Note: the PDK is modified. The flow below ran on ASAP7 with modified .lib files, in which the cells' delays, pin capacitances and power were randomly rescaled. The results are therefore not those of the original ASAP7. The other PDK files (.lef, .gds, wire RC) are unchanged.

## src/rtl/nebula_ni_packetizer.sv

```systemverilog
// nebula_ni_packetizer: network-interface injection stage for a router local port.
// A descriptor (dst, vc, length) is split into packets of at most PKT_BEATS
// payload flits. Each packet is a HEAD flit followed by its payload beats,
// the final beat marked TAIL. All out_* fields come from one output register
// that only reloads when it is empty or being drained.
module nebula_ni_packetizer #(
    parameter int X_ID      = 0,
    parameter int Y_ID      = 0,
    parameter int PAYLOAD_W = 64,
    parameter int PKT_BEATS = 4,
    parameter int LEN_W     = 16,
    parameter int VCS       = 4,
    localparam int VC_W     = (VCS > 1) ? $clog2(VCS) : 1
) (
    input  logic                 clk,
    input  logic                 rst_n,
    input  logic                 msg_valid,
    output logic                 msg_ready,
    input  logic [7:0]           msg_dst_x,
    input  logic [7:0]           msg_dst_y,
    input  logic [VC_W-1:0]      msg_vc,
    input  logic [LEN_W-1:0]     msg_len,
    input  logic                 data_valid,
    output logic                 data_ready,
    input  logic [PAYLOAD_W-1:0] data,
    output logic                 out_valid,
    input  logic                 out_ready,
    output logic [1:0]           out_type,
    output logic [7:0]           out_dst_x,
    output logic [7:0]           out_dst_y,
    output logic [VC_W-1:0]      out_vc,
    output logic [PAYLOAD_W-1:0] out_payload,
    output logic                 busy,
    output logic                 err_zero_len,
    output logic [15:0]          pkt_sent
);

    localparam logic [1:0] TYPE_HEAD = 2'b01;
    localparam logic [1:0] TYPE_BODY = 2'b00;
    localparam logic [1:0] TYPE_TAIL = 2'b10;

    typedef enum logic [1:0] {
        ST_IDLE = 2'd0,
        ST_HEAD = 2'd1,
        ST_BODY = 2'd2
    } state_e;

    state_e                 state_q, state_d;
    logic [7:0]             dst_x_q, dst_x_d;
    logic [7:0]             dst_y_q, dst_y_d;
    logic [VC_W-1:0]        vc_q, vc_d;
    logic [LEN_W-1:0]       remaining_q, remaining_d;
    logic [7:0]             seq_q, seq_d;
    logic [7:0]             beat_cnt_q, beat_cnt_d;
    logic                   out_valid_q, out_valid_d;
    logic [1:0]             out_type_q, out_type_d;
    logic [7:0]             out_dst_x_q, out_dst_x_d;
    logic [7:0]             out_dst_y_q, out_dst_y_d;
    logic [VC_W-1:0]        out_vc_q, out_vc_d;
    logic [PAYLOAD_W-1:0]   out_payload_q, out_payload_d;
    logic                   msg_ready_q, msg_ready_d;
    logic                   busy_q, busy_d;
    logic                   err_q, err_d;
    logic [15:0]            pkt_sent_q, pkt_sent_d;

    logic                   load_en_s;
    logic                   msg_fire_s;
    logic                   data_fire_s;
    logic [7:0]             nb_s;
    logic [PAYLOAD_W-1:0]   head_payload_s;

    // Output register may take a new flit when empty or draining this cycle.
    assign load_en_s   = !out_valid_q || out_ready;
    assign msg_fire_s  = msg_valid && msg_ready_q;
    assign data_ready  = (state_q == ST_BODY) && load_en_s;
    assign data_fire_s = data_valid && data_ready;

    // Packet size and HEAD flit payload for the packet about to start.
    always_comb begin
        if (remaining_q < LEN_W'(PKT_BEATS)) begin
            nb_s = 8'(remaining_q);
        end else begin
            nb_s = 8'(PKT_BEATS);
        end
        head_payload_s        = '0;
        head_payload_s[7:0]   = nb_s;
        head_payload_s[15:8]  = seq_q;
        head_payload_s[23:16] = 8'(X_ID);
        head_payload_s[31:24] = 8'(Y_ID);
    end

    // Next-state, output-register load and counter update.
    always_comb begin
        state_d       = state_q;
        dst_x_d       = dst_x_q;
        dst_y_d       = dst_y_q;
        vc_d          = vc_q;
        remaining_d   = remaining_q;
        seq_d         = seq_q;
        beat_cnt_d    = beat_cnt_q;
        out_type_d    = out_type_q;
        out_dst_x_d   = out_dst_x_q;
        out_dst_y_d   = out_dst_y_q;
        out_vc_d      = out_vc_q;
        out_payload_d = out_payload_q;
        err_d         = 1'b0;
        // A drained flit leaves the register empty unless a new one loads below.
        if (load_en_s) begin
            out_valid_d = 1'b0;
        end else begin
            out_valid_d = out_valid_q;
        end
        if (out_valid_q && out_ready && (out_type_q == TYPE_TAIL)) begin
            pkt_sent_d = pkt_sent_q + 16'd1;
        end else begin
            pkt_sent_d = pkt_sent_q;
        end

        case (state_q)
            ST_IDLE: begin
                if (msg_fire_s) begin
                    if (msg_len == '0) begin
                        err_d = 1'b1;
                    end else begin
                        dst_x_d     = msg_dst_x;
                        dst_y_d     = msg_dst_y;
                        vc_d        = msg_vc;
                        remaining_d = msg_len;
                        seq_d       = 8'd0;
                        state_d     = ST_HEAD;
                    end
                end else begin
                    state_d = ST_IDLE;
                end
            end
            ST_HEAD: begin
                if (load_en_s) begin
                    out_valid_d   = 1'b1;
                    out_type_d    = TYPE_HEAD;
                    out_dst_x_d   = dst_x_q;
                    out_dst_y_d   = dst_y_q;
                    out_vc_d      = vc_q;
                    out_payload_d = head_payload_s;
                    beat_cnt_d    = nb_s;
                    state_d       = ST_BODY;
                end else begin
                    state_d = ST_HEAD;
                end
            end
            ST_BODY: begin
                if (data_fire_s) begin
                    out_valid_d   = 1'b1;
                    out_dst_x_d   = dst_x_q;
                    out_dst_y_d   = dst_y_q;
                    out_vc_d      = vc_q;
                    out_payload_d = data;
                    beat_cnt_d    = beat_cnt_q - 8'd1;
                    if (remaining_q != '0) begin
                        remaining_d = remaining_q - LEN_W'(1);
                    end else begin
                        remaining_d = remaining_q;
                    end
                    if (beat_cnt_q == 8'd1) begin
                        out_type_d = TYPE_TAIL;
                        if (remaining_q > LEN_W'(1)) begin
                            seq_d   = seq_q + 8'd1;
                            state_d = ST_HEAD;
                        end else begin
                            state_d = ST_IDLE;
                        end
                    end else begin
                        out_type_d = TYPE_BODY;
                    end
                end else begin
                    state_d = ST_BODY;
                end
            end
            default: begin
                state_d = ST_IDLE;
            end
        endcase

        msg_ready_d = (state_d == ST_IDLE);
        busy_d      = (state_d != ST_IDLE) || out_valid_d;
    end

    // State, descriptor, counters and output register; reset discards everything.
    always_ff @(posedge clk or negedge rst_n) begin
        if (!rst_n) begin
            state_q       <= ST_IDLE;
            dst_x_q       <= 8'd0;
            dst_y_q       <= 8'd0;
            vc_q          <= '0;
            remaining_q   <= '0;
            seq_q         <= 8'd0;
            beat_cnt_q    <= 8'd0;
            out_valid_q   <= 1'b0;
            out_type_q    <= 2'b00;
            out_dst_x_q   <= 8'd0;
            out_dst_y_q   <= 8'd0;
            out_vc_q      <= '0;
            out_payload_q <= '0;
            msg_ready_q   <= 1'b0;
            busy_q        <= 1'b0;
            err_q         <= 1'b0;
            pkt_sent_q    <= 16'd0;
        end else begin
            state_q       <= state_d;
            dst_x_q       <= dst_x_d;
            dst_y_q       <= dst_y_d;
            vc_q          <= vc_d;
            remaining_q   <= remaining_d;
            seq_q         <= seq_d;
            beat_cnt_q    <= beat_cnt_d;
            out_valid_q   <= out_valid_d;
            out_type_q    <= out_type_d;
            out_dst_x_q   <= out_dst_x_d;
            out_dst_y_q   <= out_dst_y_d;
            out_vc_q      <= out_vc_d;
            out_payload_q <= out_payload_d;
            msg_ready_q   <= msg_ready_d;
            busy_q        <= busy_d;
            err_q         <= err_d;
            pkt_sent_q    <= pkt_sent_d;
        end
    end

    assign msg_ready    = msg_ready_q;
    assign out_valid    = out_valid_q;
    assign out_type     = out_type_q;
    assign out_dst_x    = out_dst_x_q;
    assign out_dst_y    = out_dst_y_q;
    assign out_vc       = out_vc_q;
    assign out_payload  = out_payload_q;
    assign busy         = busy_q;
    assign err_zero_len = err_q;
    assign pkt_sent     = pkt_sent_q;

endmodule

```

## config.mk

```make
export PLATFORM = asap7
export DESIGN_NAME = nebula_ni_packetizer
export DESIGN_NICKNAME = d
export VERILOG_FILES = /design/src/rtl/nebula_ni_packetizer.sv
export SDC_FILE = /design/constraint.sdc
export NUM_CORES = 1
export LEC_CHECK = 0
export BUFFER_PORTS_ARGS = -buffer_cell BUFx3_ASAP7_75t_R
export CELL_PAD_IN_SITES_DETAIL_PLACEMENT = 1
export CELL_PAD_IN_SITES_GLOBAL_PLACEMENT = 1
export CORE_MARGIN = 1.5
export CORE_UTILIZATION = 30
export CORNER = TC
export CTS_BUF_LIST = BUFx2_ASAP7_75t_R
export DETAILED_ROUTE_END_ITERATION = 7
export PLACE_DENSITY_LB_ADDON = 0.1
export SKIP_CTS_REPAIR_TIMING = 1
export SLEW_MARGIN = 25
export SYNTH_ARGS = -nofsm -noshare
export SYNTH_HDL_FRONTEND = slang
export SYNTH_SLANG_ARGS = --single-unit
export TC_NLDM_LIB_FILES = /design/modified/asap7sc7p5t_AO_RVT_TT_nldm_211120.lib /design/modified/asap7sc7p5t_INVBUF_RVT_TT_nldm_220122.lib /design/modified/asap7sc7p5t_OA_RVT_TT_nldm_211120.lib /design/modified/asap7sc7p5t_SIMPLE_RVT_TT_nldm_211120.lib /design/modified/asap7sc7p5t_SEQ_RVT_TT_nldm_220123.lib
```

## constraint.sdc

```tcl
# times in ps, capacitances in fF
create_clock -name clk -period 450 [get_ports clk]
set_input_delay 22.5 -clock clk [delete_from_list [all_inputs] [get_ports clk]]
set_output_delay 22.5 -clock clk [all_outputs]
set_load 1 [all_outputs]
```

## asap7_excerpts/config.mk

```make
# From asap7/config.mk (excerpt)
# The design's config.mk overrides what is set with ?=.
export DONT_USE_CELLS          = *x1p*_ASAP7* *xp*_ASAP7*
export DONT_USE_CELLS          += SDF* ICG*
export IO_PLACER_H             ?= M4
export IO_PLACER_V             ?= M5
export MIN_ROUTING_LAYER       ?= M2
export MIN_CLK_ROUTING_LAYER   ?= M4
export MAX_ROUTING_LAYER       ?= M7
```

## asap7_excerpts/tech.lef

```lef
# From asap7/lef/asap7_tech_1x_201209.lef (excerpt)
LAYER M1
  TYPE ROUTING ;
  DIRECTION VERTICAL ;
  PITCH 0.036 ;
  WIDTH 0.018 ;
END M1
LAYER M2
  TYPE ROUTING ;
  DIRECTION HORIZONTAL ;
  WIDTH 0.018 ;
  PITCH 0.045 0.036 ;
END M2
LAYER M3
  TYPE ROUTING ;
  DIRECTION VERTICAL ;
  PITCH 0.036 ;
  WIDTH 0.018 ;
END M3
LAYER M4
  TYPE ROUTING ;
  DIRECTION HORIZONTAL ;
  PITCH 0.048 ;
  WIDTH 0.024 ;
END M4
LAYER M5
  TYPE ROUTING ;
  DIRECTION VERTICAL ;
  PITCH 0.048 ;
  WIDTH 0.024 ;
END M5
LAYER M6
  TYPE ROUTING ;
  DIRECTION HORIZONTAL ;
  PITCH 0.064 ;
  WIDTH 0.032 ;
END M6
LAYER M7
  TYPE ROUTING ;
  DIRECTION VERTICAL ;
  PITCH 0.064 ;
  WIDTH 0.032 ;
  TYPE ROUTING ;
  DIRECTION VERTICAL ;
END M7
# From asap7/lef/asap7sc7p5t_28_R_1x_220121a.lef (excerpt)
SITE asap7sc7p5t
  CLASS CORE ;
  SIZE 0.054 BY 0.270 ;
END asap7sc7p5t
```

## asap7_excerpts/setRC.tcl

```tcl
# From asap7/setRC.tcl (excerpt)
# Resistance in kohm and capacitance in fF, per um of wire. Final timing uses extracted values instead.
set_layer_rc -layer M2 -resistance 4.62311E-02 -capacitance 1.84542E-01
set_layer_rc -layer M3 -resistance 3.63251E-02 -capacitance 1.53955E-01
set_layer_rc -layer M4 -resistance 2.03083E-02 -capacitance 1.89434E-01
set_layer_rc -layer M5 -resistance 1.93005E-02 -capacitance 1.71593E-01
set_layer_rc -layer M6 -resistance 1.18619E-02 -capacitance 1.76146E-01
set_layer_rc -layer M7 -resistance 1.25311E-02 -capacitance 1.47030E-01
set_wire_rc -signal -resistance 3.23151E-02 -capacitance 1.73323E-01
set_wire_rc -clock -resistance 5.13971E-02 -capacitance 1.44549E-01
```

## asap7_excerpts/modified/cells.lib

```liberty
/* modified .lib: these are not the original PDK's values */
/* An excerpt, not the whole library; the values are the modified ones that the flow read. It holds,
   for a selection of cell families, the type with the most instances after synthesis (run 1). Some
   cells of the worst setup path after layout (run 1) are included. Delay tables are given for some
   arcs of that path, cut to the rows and columns near its slews and loads. Of an arc's conditions,
   only those that set its delay on the path are kept. Further tables are examples, with their first
   few index points only. All files have the units and conditions of the first. Everything else is
   left out. */
/* /design/modified/asap7sc7p5t_AO_RVT_TT_nldm_211120.lib (modified) */
library (asap7sc7p5t_AO_RVT_TT_nldm_211120) {
  delay_model : table_lookup;
  capacitive_load_unit (1,ff);
  leakage_power_unit : "1pW";
  time_unit : "1ps";
  voltage_unit : "1V";
  nom_voltage : 0.7;
  lu_table_template (delay_template_7x7_x1) {
    variable_1 : input_net_transition;
    variable_2 : total_output_net_capacitance;
  }
  power_lut_template (power_template_7x7_x1) {
    variable_1 : input_transition_time;
    variable_2 : total_output_net_capacitance;
  }
  cell (AO32x1_ASAP7_75t_R) {
    area : 0.11664;
    leakage_power () {
      value : 117.759;
    }
    pin (Y) {
      direction : output;
      function : "(A1 * A2 * A3) + (B1 * B2)";
      timing () {
        related_pin : "A1";
        timing_sense : positive_unate;
        timing_type : combinational;
        cell_rise (delay_template_7x7_x1) {
          index_1 ("5, 10");
          index_2 ("0.72, 1.44");
          values ( \
            "25.0304, 29.1818", \
            "26.4933, 30.7054" \
          );
        }
      }
      internal_power () {
        related_pin : "B2";
        when : "(!A1 * !A2 * !A3 * B1)";
        rise_power (power_template_7x7_x1) {
          index_1 ("5, 10, 20");
          index_2 ("0.72, 1.44, 2.88");
          values ( \
            "0.173619, 0.179916, 0.186404", \
            "0.169353, 0.175577, 0.182229", \
            "0.162808, 0.167457, 0.172373" \
          );
        }
      }
    }
    pin (A1) {
      direction : input;
      capacitance : 0.457183;
    }
    pin (A2) {
      direction : input;
      capacitance : 0.379354;
    }
    pin (A3) {
      direction : input;
      capacitance : 0.423448;
    }
    pin (B1) {
      direction : input;
      capacitance : 0.403176;
    }
    pin (B2) {
      direction : input;
      capacitance : 0.365031;
    }
  }
}
/* /design/modified/asap7sc7p5t_INVBUF_RVT_TT_nldm_220122.lib (modified) */
library (asap7sc7p5t_INVBUF_RVT_TT_nldm_211120) {
  lu_table_template (delay_template_7x7_x1) {
    variable_1 : input_net_transition;
    variable_2 : total_output_net_capacitance;
  }
  power_lut_template (power_template_7x7_x1) {
    variable_1 : input_transition_time;
    variable_2 : total_output_net_capacitance;
  }
  cell (BUFx2_ASAP7_75t_R) {
    area : 0.0729;
    leakage_power () {
      value : 162.347;
    }
    pin (Y) {
      direction : output;
      function : "A";
      timing () {
        related_pin : "A";
        timing_sense : positive_unate;
        timing_type : combinational;
        cell_rise (delay_template_7x7_x1) {
          index_1 ("5, 10");
          index_2 ("1.44, 2.88, 5.76");
          values ( \
            "15.2538, 18.2403, 23.6219", \
            "16.855, 19.7787, 25.259" \
          );
        }
      }
      internal_power () {
        related_pin : "A";
        rise_power (power_template_7x7_x1) {
          index_1 ("5, 10");
          index_2 ("1.44, 2.88");
          values ( \
            "0.295448, 0.309577", \
            "0.289252, 0.302207" \
          );
        }
      }
    }
    pin (A) {
      direction : input;
      capacitance : 0.694563;
    }
  }
  cell (INVx1_ASAP7_75t_R) {
    area : 0.04374;
    leakage_power () {
      value : 56.7863;
    }
    pin (Y) {
      direction : output;
      function : "!A";
      timing () {
        related_pin : "A";
        timing_sense : negative_unate;
        timing_type : combinational;
        cell_rise (delay_template_7x7_x1) {
          index_1 ("5, 10, 20");
          index_2 ("0.72, 1.44");
          values ( \
            "7.45972, 10.6286", \
            "9.39531, 12.5452", \
            "12.5207, 16.4901" \
          );
        }
      }
    }
    pin (A) {
      direction : input;
      capacitance : 0.570334;
    }
  }
}
/* /design/modified/asap7sc7p5t_OA_RVT_TT_nldm_211120.lib (modified) */
library (asap7sc7p5t_OA_RVT_TT_nldm_211120) {
  lu_table_template (delay_template_7x7_x1) {
    variable_1 : input_net_transition;
    variable_2 : total_output_net_capacitance;
  }
  cell (OA21x2_ASAP7_75t_R) {
    area : 0.10206;
    leakage_power () {
      value : 256.064;
    }
    pin (Y) {
      direction : output;
      function : "(A1 * B) + (A2 * B)";
      timing () {
        related_pin : "A1";
        timing_sense : positive_unate;
        timing_type : combinational;
        cell_rise (delay_template_7x7_x1) {
          index_1 ("5, 10");
          index_2 ("1.44, 2.88, 5.76");
          values ( \
            "29.6592, 34.8449, 43.8455", \
            "31.7978, 36.9799, 45.9694" \
          );
        }
      }
    }
    pin (A1) {
      direction : input;
      capacitance : 0.504762;
    }
    pin (A2) {
      direction : input;
      capacitance : 0.532251;
    }
    pin (B) {
      direction : input;
      capacitance : 0.521115;
    }
  }
}
/* /design/modified/asap7sc7p5t_SIMPLE_RVT_TT_nldm_211120.lib (modified) */
library (asap7sc7p5t_SIMPLE_RVT_TT_nldm_211120) {
  lu_table_template (delay_template_7x7_x1) {
    variable_1 : input_net_transition;
    variable_2 : total_output_net_capacitance;
  }
  cell (AND3x1_ASAP7_75t_R) {
    area : 0.08748;
    leakage_power () {
      value : 94.7144;
    }
    pin (Y) {
      direction : output;
      function : "(A * B * C)";
      timing () {
        related_pin : "A";
        timing_sense : positive_unate;
        timing_type : combinational;
        cell_rise (delay_template_7x7_x1) {
          index_1 ("5, 10, 20");
          index_2 ("0.72, 1.44");
          values ( \
            "21.4651, 25.1719", \
            "22.735, 26.4881", \
            "25.5438, 29.189" \
          );
        }
      }
    }
    pin (A) {
      direction : input;
      capacitance : 0.660526;
    }
    pin (B) {
      direction : input;
      capacitance : 0.619377;
    }
    pin (C) {
      direction : input;
      capacitance : 0.618565;
    }
  }
  cell (NAND2x1_ASAP7_75t_R) {
    area : 0.08748;
    leakage_power () {
      value : 93.0602;
    }
    pin (Y) {
      direction : output;
      function : "(!A) + (!B)";
      timing () {
        related_pin : "A";
        timing_sense : negative_unate;
        timing_type : combinational;
        cell_rise (delay_template_7x7_x1) {
          index_1 ("5, 10");
          index_2 ("0.72, 1.44, 2.88");
          values ( \
            "10.896, 14.0084, 20.0789", \
            "12.6971, 15.9117, 21.962" \
          );
        }
      }
    }
    pin (A) {
      direction : input;
      capacitance : 1.04959;
    }
    pin (B) {
      direction : input;
      capacitance : 1.04975;
    }
  }
  cell (NOR2x1_ASAP7_75t_R) {
    area : 0.08748;
    leakage_power () {
      value : 68.9328;
    }
    pin (Y) {
      direction : output;
      function : "(!A * !B)";
      timing () {
        related_pin : "A";
        timing_sense : negative_unate;
        timing_type : combinational;
        cell_rise (delay_template_7x7_x1) {
          index_1 ("5, 10, 20");
          index_2 ("0.72, 1.44, 2.88");
          values ( \
            "8.54645, 11.13, 16.2197", \
            "9.93105, 12.535, 17.6512", \
            "12.1294, 15.0269, 20.1705" \
          );
        }
      }
    }
    pin (A) {
      direction : input;
      capacitance : 1.30177;
    }
    pin (B) {
      direction : input;
      capacitance : 1.32233;
    }
  }
  cell (OR3x1_ASAP7_75t_R) {
    area : 0.08748;
    leakage_power () {
      value : 107.677;
    }
    pin (Y) {
      direction : output;
      function : "(A) + (B) + (C)";
    }
    pin (A) {
      direction : input;
      capacitance : 0.603339;
    }
    pin (B) {
      direction : input;
      capacitance : 0.564123;
    }
    pin (C) {
      direction : input;
      capacitance : 0.564415;
    }
  }
  cell (OR5x1_ASAP7_75t_R) {
    area : 0.11664;
    pin (Y) {
      direction : output;
      function : "(A) + (B) + (C) + (D) + (E)";
      timing () {
        related_pin : "D";
        timing_sense : positive_unate;
        timing_type : combinational;
        cell_fall (delay_template_7x7_x1) {
          index_1 ("5, 10, 20");
          index_2 ("2.88, 5.76");
          values ( \
            "72.8791, 88.1778", \
            "74.3343, 89.6542", \
            "76.9504, 92.2473" \
          );
        }
      }
      timing () {
        related_pin : "E";
        timing_sense : positive_unate;
        timing_type : combinational;
        cell_fall (delay_template_7x7_x1) {
          index_1 ("20, 40, 80");
          index_2 ("0.72, 1.44, 2.88, 5.76");
          values ( \
            "62.4551, 68.2938, 77.6848, 92.9833", \
            "66.6226, 72.4789, 81.8567, 97.1533", \
            "72.8755, 78.8402, 88.3489, 103.786" \
          );
        }
      }
    }
    pin (A) {
      direction : input;
      capacitance : 0.526994;
    }
    pin (B) {
      direction : input;
      capacitance : 0.47906;
    }
    pin (C) {
      direction : input;
      capacitance : 0.477366;
    }
    pin (D) {
      direction : input;
      capacitance : 0.478009;
    }
    pin (E) {
      direction : input;
      capacitance : 0.516063;
    }
  }
  cell (TIEHIx1_ASAP7_75t_R) {
    area : 0.04374;
    leakage_power () {
      value : 0.797918;
    }
    pin (H) {
      direction : output;
      function : "1";
    }
  }
  cell (XNOR2x1_ASAP7_75t_R) {
    area : 0.17496;
    pin (Y) {
      direction : output;
      function : "(A * B) + (!A * !B)";
      timing () {
        related_pin : "B";
        timing_sense : negative_unate;
        timing_type : combinational;
        when : "!A";
        cell_rise (delay_template_7x7_x1) {
          index_1 ("10, 20, 40");
          index_2 ("0.72, 1.44");
          values ( \
            "11.2727, 14.1397", \
            "13.6937, 16.7567", \
            "17.1947, 20.8326" \
          );
        }
      }
    }
    pin (A) {
      direction : input;
      capacitance : 1.68671;
    }
    pin (B) {
      direction : input;
      capacitance : 1.68315;
    }
  }
  cell (XNOR2x2_ASAP7_75t_R) {
    area : 0.16038;
    leakage_power () {
      value : 345.344;
    }
    pin (Y) {
      direction : output;
      function : "(A * B) + (!A * !B)";
    }
    pin (A) {
      direction : input;
      capacitance : 1.07965;
    }
    pin (B) {
      direction : input;
      capacitance : 1.04379;
    }
  }
}
/* /design/modified/asap7sc7p5t_SEQ_RVT_TT_nldm_220123.lib (modified) */
library (asap7sc7p5t_SEQ_RVT_TT_nldm_220123) {
  lu_table_template (delay_template_7x7) {
    variable_1 : input_net_transition;
    variable_2 : total_output_net_capacitance;
  }
  power_lut_template (passive_power_template_7x1) {
    variable_1 : input_transition_time;
  }
  cell (DFFASRHQNx1_ASAP7_75t_R) {
    area : 0.37908;
    leakage_power () {
      value : 502.086;
    }
    pin (QN) {
      direction : output;
      function : "IQN";
      timing () {
        related_pin : "CLK";
        timing_sense : non_unate;
        timing_type : rising_edge;
        cell_fall (delay_template_7x7) {
          index_1 ("20, 40");
          index_2 ("0.72, 1.44, 2.88, 5.76");
          values ( \
            "59.1068, 65.1134, 74.4754, 88.3098", \
            "64.9345, 70.9484, 80.3131, 94.1517" \
          );
        }
      }
    }
    pin (CLK) {
      direction : input;
      capacitance : 0.560108;
      internal_power () {
        when : "(!D * !RESETN * !SETN * !QN)";
        rise_power (passive_power_template_7x1) {
          index_1 ("5, 10, 20");
          values ( \
            "0.261674, 0.258826, 0.254043" \
          );
        }
      }
    }
    pin (D) {
      direction : input;
      capacitance : 0.679632;
    }
    pin (RESETN) {
      direction : input;
      capacitance : 0.895146;
    }
    pin (SETN) {
      direction : input;
      capacitance : 1.30613;
    }
    ff (IQN,IQNN) {
      clear : "!SETN";
      clocked_on : "CLK";
      next_state : "!D";
      preset : "!RESETN";
    }
  }
}
```

(results with the modified .lib)
; Cells and area after synthesis (run 1), for the excerpt's cell types
[synth_cells_by_type]
columns = cell, count, total_area_um2
row1 = DFFASRHQNx1, 156, 59.136
row2 = INVx1, 123, 5.380
row3 = BUFx2, 100, 7.290
row4 = AO32x1, 60, 6.998
row5 = NAND2x1, 56, 4.899
row6 = OA21x2, 43, 4.389
row7 = AND3x1, 23, 2.012
row8 = OR3x1, 16, 1.400
row9 = XNOR2x2, 14, 2.245
row10 = NOR2x1, 9, 0.787
row11 = OR5x1, 3, 0.350
row12 = XNOR2x1, 1, 0.175
row13 = TIEHIx1, 1, 0.044
row14 = types not in the excerpt (15), 152, 16.053
row15 = all cells, 757, 111.158

; Worst setup path after layout (run 1), arc by arc
; Extracted parasitics: loads include the wires, and delays are computed at the effective capacitance, not at the whole load.
[layout_path_start]
path_kind = reg2reg
launch_clock_arrival_ps = 84.6
[layout_arcs]
columns = cell, arc, edge_in_out, input_wire_delay_ps, in_slew_ps, fanout, load_cap_fF, cell_delay_ps, t_out_ps
row1 = DFFASRHQNx1, CLK to QN, rise to fall, 0.0, 37.9, 3, 1.87, 73.0, 157.7
row2 = OR4x1, C to Y, fall to fall, 0.2, 32.4, 1, 0.63, 52.8, 210.6
row3 = OR5x1, D to Y, fall to fall, 0.1, 17.0, 4, 3.43, 78.8, 289.4
row4 = OR5x1, E to Y, fall to fall, 0.7, 47.3, 2, 1.69, 75.2, 365.3
row5 = OR4x1, D to Y, fall to fall, 0.1, 30.8, 2, 1.65, 59.8, 425.3
row6 = OR4x1, D to Y, fall to fall, 0.2, 27.1, 1, 1.73, 59.5, 485.0
row7 = XNOR2x1, B to Y, fall to rise, 0.1, 28.1, 1, 0.75, 15.3, 500.3
[layout_path_end]
arrival_ps = 500.4
required_ps = 515.2
setup_slack_ps = 14.8

(results with the modified .lib)
==> out/metrics.cfg, run 1 <==
[timing]
drv_slew=0
clock_skew_ps=9.33
finalSetupViolations=0
fmax_ghz=2.30
tightest_slew_ps=205
post-route-period-util_pct=96.7
rsz0062_at_grt=false
min_period_ps=435
whs_ps=-30.3
setup-tns-final_ps=0
hold_viol=70
relSlewSlack_pct=35.9

[clocking]
path_clk_slew_ps=38
cts.sinks=156
cts_inserted_buffers=17
cts_root_buf=BUFx2
clockBufferDepth=2
htreeDepth=4
clock_latency_ps=88
tritoncts=built

[route]
drc=0
postRouteAntennaNets=0
vias=8993
via_per_inst=6.20
routed-wl-m3_um=1370
drtIter0Drc=235
wl_m2_um=1260
wl_per_cell_um=2.06
drtPass1Iterations=5
wl_um=2990
m4WireLength_um=226

[layout]
fin_cells=1451
final_nets=1401
drive_above_1_share_pct=45.9
area_delta_synth_final_pct=39.1
num_antenna_cells=0

[power]
vdd_drop_max_v=0.00324
p_per_area_nw_per_um2=15000
power_leakage_uw=0.148

[global_routing]
grt_pass1_wl_um=4290
grt_pass1_vias=7241
grt-ovfl-total=0
grt_usage_pct=6.81
grt_max_degree=76

[synthesis]
syn_inst=757
synth_flop_cell=DFFASRHQNx1
ys_seq_elements=156
syn-cell-area_sq_um=111
yosys-top-cells-area=DFFASRHQNx1 (53%), BUFx2 (6.6%), AO32x1 (6.3%)
yosysSeqAreaShare_pct=53.2
yosysMostFrequentCell=DFFASRHQNx1
syn_avg_cell_area_sq_um=0.147
synth_top_cell_by_area=DFFASRHQNx1
synth_top_area_share_pct=53.2
yosysWarnings=1
synthArstFlopShare_pct=100
synth_common_cells=DFFASRHQNx1 (156), INVx1 (123), BUFx2 (100)
ys_types=28

[worst_hold_path]
hold_path.class=input port to register
hold_depth=3
hold_start=msg_len[13]
hold-path-endpoint=remaining_q[13]

[floorplanning]
dieWidth_um=22.2
dieHeight_um=22.2
initial_core_util_pct=30.6
io_pins=208
core.rowCount=70
die-area_sq_um=495
core-area_sq_um=363

[critical_path]
r2r_slack_ps=15
r2r-start=pkt_sent[2]
rr_endpoint=pkt_sent[15]
critical_path_class=register to register
worstPathArrival_ps=500
crit_fanout=4
worst_setup_path_end_kind=register
required_ps=515
worst_r2r_path_depth=6
critPathLaunchType=register

[place]
place_hpwl_um=2040
dp.cells=1176
place.gp.congestion=0.532
port_buffers=207

[flow_run]
cap_violations=0

[status]
violations=negative hold slack
status=finished with violations

==> cells in the final DEF (no fill, tap or decap), types with 2 or more instances in the layout <==
cell type	netlist	routed
NAND3x1	2	2
OR2x2	14	14
INVx1	123	128
XNOR2x2	14	14
AO32x1	60	60
INVx2	0	3
AND2x2	17	17
AOI22x1	3	3
OA21x2	43	43
INVx4	0	2
OR3x1	16	16
NAND2x1	56	56
OA211x2	18	18
AND5x1	3	3
DFFASRHQNx1	156	156
BUFx2	100	259
AOI21x1	22	22
OAI22x1	5	5
OAI21x1	13	13
OR4x1	12	12
AND3x1	23	23
NOR2x1	9	9
BUFx6f	0	2
INVx3	0	4
TIEHIx1	1	156
AO21x1	30	30
OR5x1	3	3
BUFx3	0	220
AND4x1	10	10
==> layout make-up <==
type	count	area [sq um]
fillers	2426	209
flip-flops and latches	156	59.1
multi-input cells	377	39.3
repair buffers	467	37.7
tie cells	156	6.82
inverters	123	5.38
well taps	140	4.08
clock buffers	17	1.24
clock inverters	15	0.962
==> where the power goes <==
part	switching (uW)	internal [uW]	total, uW
sequential	119	647	766
combinational	452	856	1310
clock	167	78.8	246
==> sequential cells by signal (all words and copies together) (netlist names) <==
signal and cells:
beat_cnt_q 8, busy 1, dst_x_q 8, dst_y_q 8, err_zero_len 1, msg_ready 1
out_dst_x 8, out_dst_y 8, out_payload 64, out_type 2, out_valid 1, out_vc 2
pkt_sent 16, remaining_q 16, seq_q 8, state_q 2, vc_q 2
==> kinds of logic after synthesis <==
kind of cell | count (synthesis) | share of synthesized area (%)
other cells | 1 | 0.0393
buf+inv | 223 | 11.4
xor+xnor | 15 | 2.18
simple gates | 165 | 13.6
flops | 156 | 53.2
compound gates | 197 | 19.6
==> metrics by stage <==
stage / instance area (sq um) / worst slack [ps] / utilization (%) / power [uW] / hold WS (ps)
2_1_floorplan: 118 / 8.35 / - / 1610 / 0.702
6_report: 155 / 14.8 / 42.5 / 2320 / -30.3
3_5_place_dp: 135 / 13.5 / 37.0 / 1870 / 36.9
5_1_grt: 155 / 0.751 / 42.5 / 2410 / -41.2
3_3_place_gp: 135 / 17.1 / 37.0 / 1860 / 37.3
4_1_cts: 137 / 8.21 / 37.6 / 2110 / -66.9
==> per-layer routing <==
layer	track usage, %	share of wire (%)	up-vias
M1	-	-	3435
M6	0	0	0
M3	11.7	46	417
M7	0	0	-
M2	16.5	42	5017
M4	2.90	7.6	124
M5	2.68	4.5	0
==> worst max path at each step <==
stage | startpoint | endpoint | slack, ps | depth (start not counted)
floorplan | pkt_sent[1] | pkt_sent[15] | 8 | 6
global placement | pkt_sent[2] | pkt_sent[15] | 17 | 6
detailed placement | pkt_sent[2] | pkt_sent[15] | 14 | 6
CTS | pkt_sent[2] | pkt_sent[15] | 8 | 6
global route | pkt_sent[2] | pkt_sent[15] | 0.8 | 6
finish | pkt_sent[2] | pkt_sent[15] | 15 | 6
==> critical path, stage by stage (launching register included) <==
cell	delay (ps)
DFFASRHQNx1	73
OR4x1	53
OR5x1	79
OR5x1	75
OR4x1	60
OR4x1	60
XNOR2x1	15
No activity file was read; power rests on OpenSTA's default activity.
==> run 2: changes to the inputs <==
- CTS_BUF_LIST: BUFx2_ASAP7_75t_R -> not set
(results with the modified .lib)
==> out/metrics.cfg, run 2 (synthesized netlist as in run 1, its figures left out) <==
[power]
p_switching_uw=752  ; +1.8%
power_leakage_uw=0.153  ; +3.5%
p_sw_share_pct=29.4  ; -2.5 points
pwr-share-seq_pct=30.1  ; -2.9 points
p_per_area_nw_per_um2=16300  ; +8.7%
p_comb_share_pct=50.5  ; -5.9 points
vdd_drop_max_v=0.00403  ; +25%
p_int_uw=1810  ; +14%
clockPowerShare_pct=19.3  ; +8.7 points
p_total_uw=2560  ; +10%

[timing]
clock_skew_ps=6.64  ; -2.69 ps
hold_viol=18  ; -74%
setup-tns-final_ps=0  ; unchanged
tightest_slew_ps=202  ; -3.69 ps
post-route-period-util_pct=95.8  ; -0.89 points
min_period_ps=431  ; -4.00 ps
rsz0062_at_grt=false
finalSetupViolations=0  ; unchanged
fmax_ghz=2.32  ; +0.93%
whs_ps=-19.2  ; +11.1 ps
drv_slew=0  ; unchanged
relSlewSlack_pct=37.0  ; +1.2 points

[route]
m4WireLength_um=208  ; -8.0%
via_per_inst=6.20  ; about the same
postRouteAntennaNets=0  ; unchanged
wl_um=3000  ; +0.47%
wl_m2_um=1290  ; +2.4%
vias=8991  ; -0.022%
drc=0  ; unchanged
wl_per_cell_um=2.07  ; +0.47%
drtIter0Drc=202  ; -14%
routed-wl-m3_um=1370  ; about the same
drtPass1Iterations=3  ; -2

[floorplanning]
die-area_sq_um=495  ; unchanged
core.rowCount=70  ; unchanged
core-area_sq_um=363  ; unchanged
dieHeight_um=22.2  ; unchanged
initial_core_util_pct=30.6  ; unchanged
io_pins=208  ; unchanged
dieWidth_um=22.2  ; unchanged

[global_routing]
grt_max_degree=76  ; unchanged
grt_pass1_wl_um=4300  ; +0.26%
grt_pass1_vias=7260  ; +0.26%
grt_usage_pct=6.84  ; +0.022 points
grt-ovfl-total=0  ; unchanged

[status]
violations=negative hold slack
status=finished with violations

[worst_hold_path]
hold_path.class=input port to register

[layout]
multi_input_area_sq_um=39.3  ; unchanged
final_nets=1401  ; unchanged
drive_above_1_share_pct=45.9  ; unchanged
seqCellArea_sq_um=59.1  ; unchanged
area_delta_synth_final_pct=41.3
fill_cells=2418  ; -0.33%
final_common_cell=BUFx2
layout_common_cells=BUFx2 (242), BUFx3 (220), DFFASRHQNx1 (156), TIEHIx1 (156), INVx1 (128)
largest_register_ffs=64  ; unchanged
num_antenna_cells=0  ; unchanged

[clocking]
path_clk_slew_ps=15  ; -23 ps
cts_inserted_buffers=17  ; unchanged
cts.sinks=156  ; unchanged
clockBufferDepth=2  ; unchanged
tritoncts=built
htreeDepth=4  ; unchanged
cts_root_buf=BUFx4
clock_latency_ps=85  ; -3 ps

[critical_path]
worstPathArrival_ps=493  ; -8 ps
critPathLaunchType=register
required_ps=512  ; -4 ps
critical_path_class=register to register
crit_fanout=4  ; unchanged
worst_setup_path_end_kind=register

[place]
port_buffers=207  ; unchanged
place_hpwl_um=2040  ; unchanged
place.gp.congestion=0.532  ; unchanged

[flow_run]
cap_violations=0  ; unchanged

## run 2: cell type report
cell class              count  area share (%)
inverters                 123            3.43
tie cells                 156            4.34
clock buffers              20            2.48
well taps                 140            2.60
repair buffers            467            24.0
multi-input cells         377            25.0
flip-flops and latches    156            37.6
clock inverters            12           0.501
## run 2: routing by layer
layer	vias to the layer above	GRT usage, %	share of wire, %
M6	0	0	0
M7	-	0	0
M3	392	11.7	46
M5	0	2.70	4.5
M1	3435	-	-
M4	128	2.94	6.9
M2	5036	16.5	43
## run 2: final timing paths
check                                start              end  slack [ps]  cells after the start
setup / recovery               pkt_sent[2]     pkt_sent[15]          19                      6
hold / removal                 msg_len[12]  remaining_q[12]         -19                      3
setup reg to reg               pkt_sent[2]     pkt_sent[15]          19                      6
hold reg to reg            out_payload[13]  out_payload[13]          60                      1
max in group asynchronous            rst_n  out_payload[44]         351                      6
min in group asynchronous            rst_n  out_payload[15]          12                      5
## run 2: power by group through the flow
stage               Combinational, uW  Clock [uW]  Sequential, uW
CTS                              1090         505             774
detailed placement               1080           0             782
global route                     1350         519             785
global placement                 1080           0             782
finish                           1300         495             773
floorplan                         841           0             768
## run 2: critical path, cell delays in order (launching register included)
cell and delay (ps):
DFFASRHQNx1 66, OR4x1 53, OR5x1 80, OR5x1 75, OR4x1 60, OR4x1 59
XNOR2x1 15
## run 2: metrics by stage
step | setup slack (ps) | hold WS [ps] | cell area [sq um] | utilization [%] | instances
2_1_floorplan | 8.35 | 0.702 | 118 | - | 912
4_1_cts | 14.1 | -57.3 | 139 | 38.3 | 1208
6_report | 18.8 | -19.2 | 157 | 43.2 | 1451
3_3_place_gp | 17.1 | 37.3 | 135 | 37.0 | 1176
5_1_grt | 5.39 | -24.0 | 157 | 43.2 | 1451
3_5_place_dp | 13.5 | 36.9 | 135 | 37.0 | 1176
==> run 3: changes to the inputs <==
- ABC_AREA: not set -> 1
(results with the modified .lib)
==> out/metrics.cfg, run 3 <==
[synthesis]
synth_top_area_share_pct=49.2  ; -4.0 points
synth_flop_cell=DFFASRHQNx1
yosysWarnings=1  ; unchanged
synth_top_cell_by_area=DFFASRHQNx1
yosysMostFrequentCell=DFFASRHQNx1
synth_common_cells=DFFASRHQNx1 (156), INVx1 (145), NOR2x1 (98)
syn-cell-area_sq_um=120  ; +8.0%
yosysSeqAreaShare_pct=49.2  ; -4.0 points
yosys-top-cells-area=DFFASRHQNx1 (49%), NOR2x1 (7.1%), INVx1 (5.3%)
syn_inst=841  ; +11%
synthArstFlopShare_pct=100  ; unchanged
ys_types=35  ; +25%
ys_seq_elements=156  ; unchanged
syn_avg_cell_area_sq_um=0.143  ; -2.8%

[route]
drc=0  ; unchanged
via_per_inst=6.01  ; -3.0%
wl_per_cell_um=2.06  ; -0.26%
drtPass1Iterations=4  ; +1
vias=9382  ; +4.3%
drtIter0Drc=179  ; -11%
wl_um=3220  ; +7.3%
postRouteAntennaNets=0  ; unchanged

[timing]
fmax_ghz=2.44  ; +5.4%
tightest_slew_ps=222  ; +20.8 ps
whs_ps=-26.3  ; -7.13 ps
post-route-period-util_pct=90.9  ; -4.9 points
relSlewSlack_pct=30.5  ; -6.5 points
setup-tns-final_ps=0  ; unchanged
drv_slew=0  ; unchanged
finalSetupViolations=0  ; unchanged
clock_skew_ps=7.24  ; +0.607 ps
hold_viol=24  ; +6
min_period_ps=409  ; -22.1 ps
finalWorstSetupSlack_ps=41.0  ; +22.1 ps
rsz0062_at_grt=false

[place]
dpl-instance-area_sq_um=143  ; +6.4%
pre_cts_slack_ps=90.7  ; +77.2 ps
port_buffers=207  ; unchanged
place_hpwl_um=2180  ; +6.6%
dp.cells=1267  ; +7.7%
place.gp.congestion=0.540  ; +1.6%

[clocking]
htreeDepth=4  ; unchanged
path_clk_slew_ps=15  ; about the same
cts_root_buf=BUFx4
clockBufferDepth=2  ; unchanged
cts_inserted_buffers=17  ; unchanged
tritoncts=built
cts.sinks=156  ; unchanged
clock_latency_ps=88  ; +3 ps

[layout]
final_common_cell=BUFx2
drive_above_1_share_pct=42.0  ; -3.9 points
utilization_pct=42.7  ; -0.51 points
fin_cells=1561  ; +7.6%
area_delta_synth_final_pct=40.1
layout_common_cells=BUFx2 (262), BUFx3 (214), DFFASRHQNx1 (156), TIEHIx1 (156), INVx1 (147)
design_area_sq_um=168  ; +7.1%
largest_register_ffs=64  ; unchanged
num_antenna_cells=0  ; unchanged
final_nets=1507  ; +7.6%

[power]
power_leakage_uw=0.155  ; +0.74%
pwr-share-seq_pct=26.9  ; -3.2 points
p_per_area_nw_per_um2=15800  ; -3.4%
p_int_uw=1770  ; -2.0%
vdd_drop_max_v=0.00496  ; +23%
p_sw_share_pct=33.1  ; +3.7 points
clockPowerShare_pct=19.7  ; +0.4 points
p_switching_uw=877  ; +17%
p_comb_share_pct=53.4  ; +2.9 points

[status]
violations=negative hold slack
status=finished with violations

[global_routing]
grt_max_degree=94  ; +24%
grt_pass1_wl_um=4560  ; +6.1%
grt_usage_pct=7.03  ; +0.19 points
grt_pass1_vias=7888  ; +8.7%
grt-ovfl-total=0  ; unchanged

[floorplanning]
dieWidth_um=23.0  ; +3.4%
die-area_sq_um=529  ; +6.9%
core-area_sq_um=394  ; +8.4%
dieHeight_um=23.0  ; +3.4%
core.rowCount=73  ; +4.3%
initial_core_util_pct=30.5  ; -0.10 points
io_pins=208  ; unchanged

[critical_path]
required_ps=518  ; +6 ps
critical_path_class=register to register
worst_setup_path_end_kind=register
crit_fanout=93  ; +89
worstPathArrival_ps=477  ; -16 ps
critPathLaunchType=register

[flow_run]
cap_violations=0  ; unchanged

[worst_hold_path]
hold_path.class=input port to register

-- run 3: cell type report --
type                            instances  area [sq um]
Clock inverter                          8         0.816
Tie cell                              156          6.82
Multi-Input combinational cell        441          46.9
Tap cell                              146          4.26
Sequential cell                       156          59.1
Inverter                              150          6.77
Timing Repair Buffer                  482          39.3
Clock buffer                           22          4.24
Fill cell                            2588           226
-- run 3: logic make-up (layout without fill, tap and decap cells) --
logic type	count (synthesis)	after routing	synth area share (%)
other	1	156	0.0364
XOR/XNOR	24	24	3.21
flip-flops	156	156	49.2
AND/OR/NAND/NOR	233	233	19.1
AO/OA/AOI/OAI	184	184	16.8
buffers and inverters	243	662	11.7
-- run 3: power groups by stage --
stage	registers, uW	logic (uW)	clock network [uW]
final	715	1420	522
after global routing	725	1480	547
after CTS	716	1190	532
after detailed placement	724	1190	0
after global placement	723	1190	0
after floorplan	710	979	0
-- run 3: worst paths after layout --
kind	startpoint	endpoint	slack, ps	cells past startpoint
min	data[8]	out_payload[8]	-26	4
max in group asynchronous	rst_n	dst_x_q[4]	261	9
min reg2reg	pkt_sent[3]	pkt_sent[3]	60	1
min in group asynchronous	rst_n	pkt_sent[5]	12	6
max reg2reg	state_q[0]	out_payload[0]	41	8
max	state_q[0]	out_payload[0]	41	8
-- run 3: worst max-delay path: stages (launching register included) --
cell and delay (ps):
DFFASRHQNx1 92, NOR2x1 36, AND2x4 34, NOR2x2 34, BUFx10 41, AOI21x1 29
BUFx2 26, AOI22x1 14, BUFx2 24
-- run 3: per-stage QoR --
step / power, uW / hold slack (ps)
finish: 2650 / -26.3
global route: 2760 / -33.8
CTS: 2440 / -58.0
detailed placement: 1910 / 41.6
global placement: 1910 / 40.8
floorplan: 1690 / 0.702
-- run 3: metal layers --
layer  vias to the layer above  routed length (um)  track usage (%)
M1                        3622                   -                -
M5                           0                 178             3.53
M7                           -                   0                0
M6                           0                   0                0
M3                         388                1480             12.1
M4                         148                 285             4.28
M2                        5224                1280             15.2
